<file path="src/rtl/dmem_responder.sv">
// rtl/dmem_responder.sv - data-memory responder with a forwarding store buffer
// Stores are posted into a FIFO and drained in the background; load misses take priority.
module dmem_responder #(
    parameter int DEPTH = 4
) (
    input  logic        clock,
    input  logic        reset,
    input  logic        dmem_we,
    input  logic        dmem_re,
    input  logic [31:0] alu_out,
    input  logic [31:0] dmem_wd,
    output logic [31:0] dmem_rd,
    output logic        stall,
    output logic        buffer_empty,
    output logic        mem_req,
    output logic        mem_we,
    output logic [31:0] mem_addr,
    output logic [31:0] mem_wdata,
    input  logic        mem_ack,
    input  logic [31:0] mem_rdata
);

    localparam int PW = (DEPTH > 1) ? $clog2(DEPTH) : 1;
    localparam logic [PW-1:0] PTR_ONE  = PW'(1);
    localparam logic [PW:0]   CNT_ONE  = (PW+1)'(1);
    localparam logic [PW:0]   CNT_FULL = (PW+1)'(DEPTH);

    typedef enum logic [1:0] {IDLE, WRITE, READ} state_t;

    state_t        state;
    logic [29:0]   addr_q [DEPTH];
    logic [31:0]   data_q [DEPTH];
    logic [PW-1:0] wr_ptr;
    logic [PW-1:0] rd_ptr;
    logic [PW:0]   count;

    logic          load;
    logic          hit;
    logic          load_miss;
    logic          full;
    logic          push;
    logic          pop;
    logic          read_done;
    logic [31:0]   fwd_data;
    logic [PW-1:0] idx;

    // Walk oldest to newest so the youngest matching store wins.
    always_comb begin
        hit      = 1'b0;
        fwd_data = '0;
        idx      = '0;
        for (int i = 0; i < DEPTH; i++) begin
            idx = rd_ptr + PW'(i);
            if ((i < int'(count)) && (addr_q[idx] == alu_out[31:2])) begin
                hit      = 1'b1;
                fwd_data = data_q[idx];
            end
        end
    end

    assign load         = dmem_re & ~dmem_we;
    assign load_miss    = load & ~hit;
    assign full         = (count == CNT_FULL);
    assign push         = dmem_we & ~full;
    assign pop          = (state == WRITE) & mem_ack;
    assign read_done    = (state == READ) & mem_ack;
    assign stall        = ~reset & ((dmem_we & full) | (load_miss & ~read_done));
    assign buffer_empty = (count == '0) & (state != WRITE);

    always_comb begin
        dmem_rd = '0;
        if (!reset && load) begin
            if (hit)
                dmem_rd = fwd_data;
            else if (read_done)
                dmem_rd = mem_rdata;
        end
    end

    always_ff @(posedge clock) begin
        if (push) begin
            addr_q[wr_ptr] <= alu_out[31:2];
            data_q[wr_ptr] <= dmem_wd;
        end
    end

    always_ff @(posedge clock) begin
        if (reset) begin
            state     <= IDLE;
            count     <= '0;
            wr_ptr    <= '0;
            rd_ptr    <= '0;
            mem_req   <= 1'b0;
            mem_we    <= 1'b0;
            mem_addr  <= '0;
            mem_wdata <= '0;
        end else begin
            if (push)
                wr_ptr <= wr_ptr + PTR_ONE;
            if (pop)
                rd_ptr <= rd_ptr + PTR_ONE;
            if (push && !pop)
                count <= count + CNT_ONE;
            else if (!push && pop)
                count <= count - CNT_ONE;

            case (state)
                IDLE: begin
                    if (load_miss) begin
                        state    <= READ;
                        mem_req  <= 1'b1;
                        mem_we   <= 1'b0;
                        mem_addr <= {alu_out[31:2], 2'b00};
                    end else if (count != '0) begin
                        state     <= WRITE;
                        mem_req   <= 1'b1;
                        mem_we    <= 1'b1;
                        mem_addr  <= {addr_q[rd_ptr], 2'b00};
                        mem_wdata <= data_q[rd_ptr];
                    end
                end
                WRITE: begin
                    if (mem_ack) begin
                        state   <= IDLE;
                        mem_req <= 1'b0;
                        mem_we  <= 1'b0;
                    end
                end
                READ: begin
                    if (mem_ack) begin
                        state   <= IDLE;
                        mem_req <= 1'b0;
                    end
                end
                default: begin
                    state   <= IDLE;
                    mem_req <= 1'b0;
                    mem_we  <= 1'b0;
                end
            endcase
        end
    end

endmodule

</file>
<file path="config.mk">
export PLATFORM = ihp-sg13g2
export DESIGN_NAME = dmem_responder
export DESIGN_NICKNAME = d
export VERILOG_FILES = /design/src/rtl/dmem_responder.sv
export SDC_FILE = /design/constraint.sdc
export NUM_CORES = 1
export LEC_CHECK = 0
export BUFFER_PORTS_ARGS = -buffer_cell sg13g2_buf_2
export CAP_MARGIN = 20
export CORE_MARGIN = 20
export CORE_UTILIZATION = 65
export CTS_CLUSTER_SIZE = 8
export DETAILED_ROUTE_END_ITERATION = 12
export PLACE_DENSITY = 0.87
export SLEW_MARGIN = 20
export SYNTH_ARGS = -nofsm -noshare
export SYNTH_HDL_FRONTEND = slang
export SYNTH_SLANG_ARGS = --single-unit
</file>
<file path="constraint.sdc">
create_clock -name clock -period 3.3 [get_ports clock]
set_input_delay 0.165 -clock clock [delete_from_list [all_inputs] [get_ports clock]]
set_output_delay 0.165 -clock clock [all_outputs]
set_load 0.005 [all_outputs]
</file>
; After elaboration in Yosys (flattened, before gate mapping)
; Memory sizes are Yosys's and may differ from the RTL's. A register that Yosys moved wholly into a read port is not among the register bits.
; Cells that the tools add are included.
[op_classes]
magnitude_cmp = 4
reduce_logical = 20
bitwise = 17
n_eq_ne = 11
n_mux = 31
n_addsub = 6
[ops]
columns = cell, n
row1 = $mux W32, 9
row2 = $eq A30 B30 Y1, 4
row3 = $mux W2, 7
row4 = $mux W1, 10
row5 = $and A1 B1 Y1, 9
row6 = $logic_and A1 B1 Y1, 7
row7 = $not A1 Y1, 7
row8 = $lt A1 B3 Y1 const A, 2
row9 = $lt A2 B3 Y1 const A, 2
row10 = $mux W3, 2
row11 = $reduce_and A3 Y1, 2
row12 = $add A2 B1 Y2 const B, 2
row13 = $add A2 B2 Y2 const B, 2
row14 = $ne A2 B1 Y1 const B, 2
row15 = $pmux W2 S2, 1
row16 = $reduce_and A2 Y1, 2
row17 = $reduce_bool A2 Y1, 2
row18 = $add A3 B1 Y3 const B, 1
row19 = $eq A3 B3 Y1 const B, 1
row20 = $logic_not A1 Y1, 3
row21 = $logic_not A3 Y1, 1
row22 = $ne A3 B3 Y1 const B, 1
row23 = $pmux W1 S3, 1
row24 = $reduce_bool A3 Y1, 1
row25 = 8 further kinds, 8
[totals]
out_inout_bits = 100
ram_bits = 248
input_bits = 101
regBits = 75
mem_count = 2
[memory_table]
columns = name, words, width, rd, rd_clocked_by_memory_dff, wr, line
row1 = data_q, 4, 32, 4, 1, 1, 32  ; logic [31:0] data_q [DEPTH];
row2 = addr_q, 4, 30, 4, 1, 1, 31  ; logic [29:0] addr_q [DEPTH];

; Longest topological paths before layout
; Gate-level depths: netlist of the first run.
; An unclocked memory read counts as a cell.
[depth]
depth_word = 12
depth_mapped = 15
mapped_depth_nobuf = 9

; Worst setup path before layout of the first run
; No wires, ideal clock.
[synth_timing]
path_kind = register to register
startpoint = register with a tool-made name
endpoint = register mem_addr[20]
path_stages_with_launch = 14
t_required_ns = 3.161
arrival_ns = 1.827
slack_ns = 1.334
cell_sequence = dfrbpq_1 buf_16 buf_16 mux4_1 xnor2_1 nor4_2 nand4_1 nor4_2 a22oi_1 nand3_1 buf_8 buf_4 mux2_1 a221oi_1
[synth_lines]
columns = item, line
row1 = "end signal, assigned", 113  ; mem_addr <= {alu_out[31:2], 2'b00};
row2 = "end signal, assigned", 118  ; mem_addr <= {addr_q[rd_ptr], 2'b00};
row3 = "end, declared", 17  ; output logic [31:0] mem_addr,

==> results by group, run 1 <==
GRT
  – First-pass GRT wire length: 147 mm
  – Tot GR Track Use: 0.143
  – Initial antenna violation count: 0
  – Largest net degree at the start of global routing: 9
  – Grt total ovfl: 0
  – Vias in the first global route: 18.6k

Outcome
  – Status: finished clean

Power
  – Comb power frac: 0.249
  – Peak supply drop: 11.0 mV
  – Flop pwr share: 0.518
  – Internal: 11.4 mW
  – Sw frac: 0.262
  – P_sw: 4.04 mW
  – Final Total Pwr: 15.4 mW
  – Clock power frac: 0.233
  – Power density over the cells: 326 nW/µm²
  – LEAKAGE: 1390 nW

Cells and area
  – Share of layout cells above drive strength 1: 0.123
  – Filler Cells Inserted: 2,404
  – Most frequent cells in the layout: tiehi (323), dfrbpq_1 (319), mux2_1 (273), buf_2 (242), buf_1 (217)
  – Most common cell after layout, fill and taps aside: tiehi
  – Final net count: 2,826
  – Register area: 15,800 µm²
  – ANT cells: 0
  – P&R area growth vs syn: 11.8%
  – Multi-input logic area: 22,000 µm²

Clock network
  – CTS H-tree lvls: 3
  – Clock transition at path regs: 0.03 ns
  – CTS tree: built
  – Root Buffer Master: buf_8
  – CTS Buf Count: 50
  – Maximum clock path buffer count: 3
  – Clock sinks: 323
  – Worst-skew pair later-pin latency: 0.33 ns

Synth
  – Gate count after technology mapping: 2,300
  – Synthesized area: 42,400 µm²
  – Post-synthesis sequential area ratio: 0.373
  – Synth area leader: dfrbpq_1
  – Top post-synthesis cells by area: dfrbpq_1 (37%), mux4_1 (18%), mux2_1 (12%), buf_1 (5.6%), o21ai_1 (3.7%)
  – Synth top area share: 0.373
  – Post-synthesis area per instance: 18.4 µm²
  – Register bit total from synthesis: 323
  – Ys Warns: 1
  – Cell variety after synth: 37

Die
  – Initial Util: 0.666
  – FP Rows: 66
  – DIE HEIGHT: 295 µm
  – Die Wd: 295 µm
  – I/O pin total: 201
  – Full die area: 87,200 µm²
  – N_taps: 0
  – Core area: 63,600 µm²

STA
  – Fin crit period: 3.14 ns
  – Max-fanout violation count: 0
  – Slew headroom: 0.749
  – Setup Skew: 0.0183 ns
  – Unrepaired setup endpoints after global routing: false
  – Fmax achieved: 319 MHz
  – Final Hold Vio Count: 0
  – Final-report setup violation count: 0
  – Least-Margin Pin Slew: 0.630 ns
  – Fin crit share: 0.950
  – Total Neg Setup Slack: 0 ns
  – Fin. max-slew vios: 0

Min path
  – Hold crit path type: in2reg

Detailed routing
  – Via/cell ratio: 7.18
  – Drt first pass iters: 6
  – Total vias in the final route: 19.6k
  – Drt wl/cell: 36.3 µm
  – Initial DRC Count: 1,944
  – WL final: 99.3 mm
  – # DRC: 0
  – Routed Antenna Nets: 0

Setup path
  – Crit end category: register
  – Crit-path max FO: 8
  – Worst EP required: 3.50 ns
  – Startpoint Class: register
  – Worst setup path class: reg2reg
  – Reg2reg setup slack: 0.16 ns
  – Critical path arrival: 3.34 ns

Place
  – Routability cong.: 0.573
  – Final HPWL DP: 75.3 mm
  – Input/output buffers: 196

Flow run
  – Maximum capacitance violations: 0
-- cell usage after synthesis (all sizes together) --
| library cell | n |
|---|---|
| a21oi | 96 |
| nand2 | 144 |
| inv | 131 |
| tiehi | 1 |
| xnor2 | 106 |
| o21ai | 171 |
| tielo | 1 |
| a221oi | 39 |
| and3 | 5 |
| or4 | 3 |
| nand3b | 2 |
| dfrbpq | 323 |
| nand4 | 21 |
| or2 | 12 |
| buf | 425 |
| a21o | 37 |
| mux4 | 201 |
| nor4 | 19 |
| a22oi | 19 |
| xor2 | 1 |
| or3 | 4 |
| nor2 | 82 |
| nand3 | 112 |
| nor3 | 39 |
| mux2 | 273 |
| nand2b | 11 |
| and2 | 13 |
| nor2b | 7 |
| and4 | 2 |
-- cells by family after synthesis --
logic type / after synthesis / synth area share
buf+inv: 556 / 0.108
simple gates: 476 / 0.0973
mux: 474 / 0.298
compound gates: 362 / 0.0866
flops: 323 / 0.373
xor+xnor: 107 / 0.0366
other cells: 2 / 0.000343
-- worst paths after layout --
kind / start / to / cells after the start
worst min-delay path: alu_out[8] / addr_q[0][6] / 2
worst min register to register: mem_addr[8] / mem_addr[8] / 2
worst max register to register: register / mem_wdata[25] / 15
worst max-delay path: register / mem_wdata[25] / 15
-- sequential cells by signal, indices dropped and copies added (netlist names), named ones only --
register / count
data_q: 128
addr_q: 120
mem_wdata: 32
mem_addr: 30
count: 3
rd_ptr: 2
state: 2
wr_ptr: 2
mem_req: 1
mem_we: 1
-- repair_timing --
item / 4_1_cts / 5_1_grt
setup endpoints to repair: 32 / 47
setup buffers: 4 / 6
resized for setup: 7 / 14
hold buffers: 0 / 0
pin swaps: 2 / 2
-- cell type report --
| class | instances | area share |
|---|---|---|
| Timing Repair Buffer | 475 | 0.0858 |
| Clock buffer | 58 | 0.0514 |
| Tie cell | 325 | 0.0498 |
| Multi-Input combinational cell | 1419 | 0.464 |
| Inverter | 131 | 0.0151 |
| Sequential cell | 323 | 0.334 |
-- power groups by stage --
| stage | combinational, mW | sequential (mW) | clock (mW) |
|---|---|---|---|
| 6_report | 3.84 | 8.00 | 3.59 |
| 5_1_grt | 4.08 | 8.10 | 3.72 |
| 4_1_cts | 3.76 | 7.96 | 3.57 |
| 3_5_place_dp | 3.69 | 7.98 | 0 |
| 3_3_place_gp | 3.55 | 7.85 | 0 |
| 2_1_floorplan | 3.59 | 7.22 | 0 |
-- stage by stage --
stage	utilization	cells	worst slack, ns	area, µm²	hold slack (ns)
after CTS	0.743	2725	0.0147	47300	0.00861
final	0.745	2731	0.164	47400	0.0501
after floorplan	-	2623	1.33	44700	0.282
after global routing	0.745	2731	0.000649	47400	0.00198
after detailed placement	0.704	2663	0.0728	44800	0.296
after global placement	0.704	2662	0.132	44800	0.294
-- metal layers --
layer | wire length [µm] | part of all wire | global-route usage | vias up
Metal1 | - | - | - | 9060
Metal2 | 48100 | 0.48 | 0.363 | 9335
Metal3 | 41700 | 0.42 | 0.211 | 1207
Metal4 | 9230 | 0.093 | 0.0136 | 20
Metal5 | 190 | 0.0019 | 0 | -
-- worst max-delay path, cell delays in order, from the launching register on --
cell and delay [ns]:
dfrbpq_2 0.28, buf_4 0.19, buf_2 0.19, mux4_1 0.29
xnor2_1 0.14, nor4_2 0.15, nand4_1 0.20, nor4_2 0.23
a22oi_1 0.18, nand3_1 0.13, buf_2 0.18, buf_8 0.11
buf_1 0.24, buf_1 0.23, nand3_1 0.16, a21oi_1 0.10
Note: power is estimated with default switching activity, not from simulation.
==> run 2: changes to the inputs <==
--- a/config.mk
+++ b/config.mk
@@ -9,6 +9,7 @@
 export CAP_MARGIN = 20
 export CORE_MARGIN = 20
 export CORE_UTILIZATION = 65
+export CTS_BUF_LIST = sg13g2_buf_8
 export CTS_CLUSTER_SIZE = 8
 export DETAILED_ROUTE_END_ITERATION = 12
 export PLACE_DENSITY = 0.87
==> run 2 against run 1 <==
Against the previous run: power shrank 8.7%; wire length shrank 4.2%; clock power shrank 36%; critical path type is now reg2out; critical endpoint is now dmem_rd[29].
==> results by group, run 2 (synthesis results as in run 1) <==
Place
  – Dpl cell area: 44,800 µm²
  – Input/output buffers: 196
  – Pre-CTS setup slack: 0.0728 ns
  – Final HPWL DP: 75.3 mm
  – Routability cong.: 0.573

Clock network
  – Clock sinks: 323
  – Worst-skew pair later-pin latency: 0.31 ns
  – Maximum clock path buffer count: 3
  – CTS Buf Count: 50
  – Hold_buf cts: 0
  – Root Buffer Master: buf_8
  – CTS tree: built
  – Clock transition at path regs: 0.04 ns
  – CTS H-tree lvls: 3

GRT
  – Tot GR Track Use: 0.137
  – First-pass GRT wire length: 141 mm
  – Initial antenna violation count: 0
  – Largest net degree at the start of global routing: 9
  – Grt total ovfl: 0
  – Vias in the first global route: 18.3k

Cells and area
  – Biggest register: data_q
  – ANT cells: 0
  – Final net count: 2,825
  – Filler Cells Inserted: 2,553
  – Most common cell after layout, fill and taps aside: tiehi
  – Multi-input logic area: 22,000 µm²
  – Register area: 15,800 µm²
  – Share of layout cells above drive strength 1: 0.122
  – Cell area after layout: 46,300 µm²
  – Max FFs per register: 128
  – Most frequent cells in the layout: tiehi (323), dfrbpq_1 (319), mux2_1 (273), buf_2 (241), buf_1 (219)
  – P&R area growth vs syn: 9.16%
  – Largest registers: data_q: 128 flops, addr_q: 120 flops, mem_wdata: 32 flops
  – Final Util: 0.728

STA
  – Fin crit period: 3.15 ns
  – Fin crit share: 0.955
  – Max-fanout violation count: 0
  – Fin worst setup slack: 0.147 ns
  – Least-Margin Pin Slew: 0.650 ns
  – Total Neg Setup Slack: 0 ns
  – Hold_ws: 0.0689 ns
  – Setup Skew: 0.0195 ns
  – Fin. max-slew vios: 0
  – Fmax achieved: 317 MHz
  – Unrepaired setup endpoints after global routing: false
  – Final Hold Vio Count: 0
  – Slew headroom: 0.741
  – Final-report setup violation count: 0

Min path
  – Hold crit path type: in2reg
  – Worst hold path depth: 2
  – Hold path startpoint: dmem_wd[21]
  – Hold worst-path end: data_q[0][21]

Setup path
  – Critical path arrival: 2.99 ns
  – Worst setup path class: reg2out
  – Reg2reg setup slack: 0.18 ns
  – CP max-delay cell: mux4_1
  – CP max stage delay: 0.29 ns
  – CP top delay family: simple AND/OR/NAND/NOR gates
  – R2r endpoint: mem_wdata[25]
  – Startpoint Class: register
  – Worst EP required: 3.13 ns
  – Most frequent CP cell: buf_2
  – CP Buf/Inv Count: 5
  – Crit end category: output pin
  – Crit-path max FO: 8
  – Worst r2r path cells: 15
  – Critical-path cell list: buf_2 -> buf_2 -> mux4_1 -> xnor2_1 -> nor4_2 -> nand4_1 -> nor4_2 -> nand2_2 -> buf_2 -> buf_1 -> nor3_1 -> o21ai_1 -> nand3_1 -> buf_2

Power
  – LEAKAGE: 1420 nW
  – Peak supply drop: 5.33 mV
  – Power density over the cells: 304 nW/µm²

Die
  – I/O pin total: 201
  – Die Wd: 295 µm
  – DIE HEIGHT: 295 µm
  – Initial Util: 0.666
  – Full die area: 87,200 µm²
  – FP Rows: 66
  – N_taps: 0
  – Core area: 63,600 µm²

Outcome
  – Status: finished clean

Detailed routing
  – WL final: 95.1 mm
  – # DRC: 0
  – Drt wl/cell: 34.8 µm
  – Routed Antenna Nets: 0
  – Drt first pass iters: 5
  – Via/cell ratio: 7.03
  – Initial DRC Count: 1,715
  – Total vias in the final route: 19.2k

Flow run
  – Maximum capacitance violations: 0
run 2: how the worst max path moves through the flow:
| stage | from | end | slack (ns) | cells past startpoint |
|---|---|---|---|---|
| finish | register | dmem_rd[29] | 0.15 | 14 |
| global route | register | dmem_rd[8] | 0.007 | 14 |
| CTS | rd_ptr[1] | dmem_rd[29] | 0.06 | 14 |
| detailed placement | rd_ptr[0] | dmem_rd[26] | 0.07 | 14 |
| global placement | rd_ptr[0] | dmem_rd[23] | 0.13 | 14 |
| floorplan | register | mem_addr[20] | 1.33 | 13 |
run 2: repair_timing:
item                       in CTS  in global routing
setup endpoints to repair      32                 36
setup buffers                   2                  7
resized for setup               8                 11
pin swaps                       1                  3
run 2: metrics by stage:
stage,cells,power (mW)
5_1_grt,2731,14.6
4_1_cts,2724,14.0
3_5_place_dp,2663,11.7
6_report,2731,14.1
2_1_floorplan,2623,10.8
3_3_place_gp,2662,11.4
run 2: metal layers:
| metal | wire, µm | share of wire | track usage | vias up |
|---|---|---|---|---|
| Metal1 | - | - | - | 9066 |
| Metal2 | 46100 | 0.49 | 0.341 | 9056 |
| Metal3 | 41200 | 0.43 | 0.209 | 1053 |
| Metal4 | 7640 | 0.080 | 0.0112 | 13 |
| Metal5 | 84 | 0.00088 | 0 | - |
run 2: area by class of cell:
type | count | share of cell area
tie | 325 | 0.0510
multi-input combinational | 1419 | 0.475
inverter | 131 | 0.0155
sequential | 323 | 0.342
timing repair buffer | 474 | 0.0870
clock buffer | 57 | 0.0291
clock inverter | 2 | 0.000353
run 2: power breakdown:
| part | switching [mW] | total (mW) | internal, mW |
|---|---|---|---|
| Sequential | 0.986 | 7.97 | 6.98 |
| Clock | 1.04 | 2.31 | 1.27 |
| Combinational | 1.75 | 3.80 | 2.05 |
| Total | 3.77 | 14.1 | 10.3 |
==> run 3: changes to the inputs <==
--- a/config.mk
+++ b/config.mk
@@ -7,12 +7,13 @@
 export LEC_CHECK = 0
 export BUFFER_PORTS_ARGS = -buffer_cell sg13g2_buf_2
 export CAP_MARGIN = 20
+export CORE_ASPECT_RATIO = 0.8
 export CORE_MARGIN = 20
 export CORE_UTILIZATION = 65
 export CTS_BUF_LIST = sg13g2_buf_8
 export CTS_CLUSTER_SIZE = 8
 export DETAILED_ROUTE_END_ITERATION = 12
-export PLACE_DENSITY = 0.87
+export PLACE_DENSITY = 0.95
 export SLEW_MARGIN = 20
 export SYNTH_ARGS = -nofsm -noshare
 export SYNTH_HDL_FRONTEND = slang
==> run 3 against run 2 <==
Against the previous run: global-route usage is 1.2 points higher; fmax is 2.5% lower; worst hold slack worse by 0.0085 ns; core utilization grew 0.066 points; final cell count is 0.22% higher; first-iteration DRC count up 27%; register-to-register slack gained 0.08 ns; sequential share of layout area about the same; critical path depth stayed put; power increased by 1.3%; wire length grew 8.3%; largest power group unchanged.
==> results by group, run 3 (synthesis results as in run 1) <==
Outcome
  – Status: finished clean

Power
  – Power density over the cells: 308 nW/µm²
  – Final Total Pwr: 14.3 mW
  – LEAKAGE: 1440 nW
  – Peak supply drop: 6.62 mV

Cells and area
  – Filler Cells Inserted: 2,457
  – Largest registers: data_q: 128 flops, addr_q: 120 flops, mem_wdata: 32 flops
  – Max FFs per register: 128
  – Final net count: 2,832
  – Most common cell after layout, fill and taps aside: tiehi
  – P&R area growth vs syn: 9.26%
  – ANT cells: 0
  – Biggest register: data_q
  – Register area: 15,800 µm²
  – Multi-input logic area: 22,000 µm²
  – Most frequent cells in the layout: tiehi (323), dfrbpq_1 (320), mux2_1 (273), buf_2 (243), buf_1 (225)
  – Share of layout cells above drive strength 1: 0.122

Detailed routing
  – # DRC: 0
  – Drt first pass iters: 5
  – Drt wl/cell: 37.6 µm
  – Routed Antenna Nets: 0
  – Total vias in the final route: 20.2k
  – WL final: 103 mm
  – Initial DRC Count: 2,171
  – Via/cell ratio: 7.39

Setup path
  – Worst setup path class: reg2out
  – CP max stage delay: 0.31 ns
  – Startpoint Class: register
  – CP Buf/Inv Count: 5
  – Critical path arrival: 3.07 ns
  – Crit. path cell count: 14
  – Worst EP required: 3.13 ns
  – Worst r2r path cells: 12
  – Critical-path cell list: buf_2 -> mux4_1 -> xnor2_1 -> nor4_2 -> nand4_1 -> nor4_2 -> buf_1 -> nand2_2 -> buf_4 -> buf_1 -> nor3_1 -> o21ai_1 -> nand3_1 -> buf_2
  – Crit-path max FO: 7
  – CP max-delay cell: nand4_1
  – CP top delay family: simple AND/OR/NAND/NOR gates
  – Crit end category: output pin

Place
  – Pre-CTS setup slack: 0.0675 ns
  – Input/output buffers: 196
  – Routability cong.: 0.626
  – Final HPWL DP: 79.4 mm

STA
  – Fin worst setup slack: 0.0681 ns
  – Fmax achieved: 309 MHz
  – Least-Margin Pin Slew: 0.561 ns
  – Setup Skew: 0.0171 ns
  – Max-fanout violation count: 0
  – Slew headroom: 0.776
  – Final Hold Vio Count: 0
  – Fin. max-slew vios: 0
  – Final-report setup violation count: 0
  – Fin crit share: 0.979
  – Fin crit period: 3.23 ns

Clock network
  – CTS Buf Count: 50
  – Maximum clock path buffer count: 3
  – CTS H-tree lvls: 3
  – Worst-skew pair later-pin latency: 0.31 ns
  – Root Buffer Master: buf_8
  – Clock transition at path regs: 0.04 ns
  – Hold_buf cts: 0
  – Clock sinks: 323
  – CTS tree: built

GRT
  – Grt total ovfl: 0
  – Initial antenna violation count: 0
  – First-pass GRT wire length: 153 mm
  – Tot GR Track Use: 0.149
  – Largest net degree at the start of global routing: 9
  – Vias in the first global route: 19.4k

Die
  – DIE HEIGHT: 268 µm
  – Core area: 63,600 µm²
  – Initial Util: 0.666
  – I/O pin total: 201
  – Die Wd: 325 µm
  – FP Rows: 59
  – N_taps: 0
  – Full die area: 87,400 µm²

Min path
  – Hold crit path type: in2reg
  – Worst hold path depth: 2

Flow run
  – Maximum capacitance violations: 0
[run 3: changes by cell type in the layout (fill, tap and decap cells not counted), sizes merged]
cell and change:
inv -1, buf +7
[run 3: final cells by class]
class                   count  share of cell area
clock buffers              57              0.0290
clock inverters             1            0.000235
inverters                 131              0.0155
multi-input cells        1419               0.475
flip-flops and latches    323               0.342
tie cells                 325              0.0509
repair buffers            481              0.0877
[run 3: report_power, final]
part	switching [mW]	internal [mW]
sequential	1.04	6.98
clock	1.07	1.27
combinational	1.85	2.05
[run 3: worst paths after layout]
| path | from | to | slack, ns |
|---|---|---|---|
| max | register | dmem_rd[4] | 0.07 |
| min | dmem_wd[9] | data_q[1][9] | 0.06 |
| max reg2reg | register | mem_wdata[15] | 0.26 |
| min reg2reg | mem_addr[16] | mem_addr[16] | 0.31 |
[run 3: timing repair]
action	in CTS	in global routing
setup buffers	4	1
endpoints found under the hold margin	0	0
resized for setup	8	26
pin swaps	2	4
setup endpoints to repair	32	30
[run 3: routing by layer]
| layer | GRT usage | vias up | wire, µm |
|---|---|---|---|
| Metal2 | 0.363 | 9431 | 47400 |
| Metal1 | - | 9077 | - |
| Metal3 | 0.223 | 1608 | 43000 |
| Metal5 | 0.00544 | - | 1610 |
| Metal4 | 0.0210 | 107 | 11000 |
[run 3: metrics by stage]
| step | area [µm²] | hold slack (ns) | std cells | util | setup TNS [ns] |
|---|---|---|---|---|---|
| 5_1_grt | 46300 | 0.0341 | 2737 | 0.728 | -0.128 |
| 6_report | 46300 | 0.0603 | 2737 | 0.728 | 0 |
| 3_3_place_gp | 44800 | 0.293 | 2674 | 0.705 | 0 |
| 4_1_cts | 46200 | 0.0383 | 2736 | 0.727 | 0 |
| 2_1_floorplan | 44700 | 0.282 | 2623 | - | 0 |
| 3_5_place_dp | 44800 | 0.296 | 2674 | 0.705 | 0 |
[run 3: worst register-to-register path, stage delays in order (launching register included)]
cell	delay, ns
dfrbpq_2	0.29
buf_2	0.18
mux4_1	0.28
xnor2_1	0.15
nor4_2	0.18
nand4_1	0.31
nor4_2	0.31
a22oi_1	0.19
nand3_1	0.27
buf_1	0.23
buf_1	0.23
nand3_1	0.16
a21oi_1	0.12
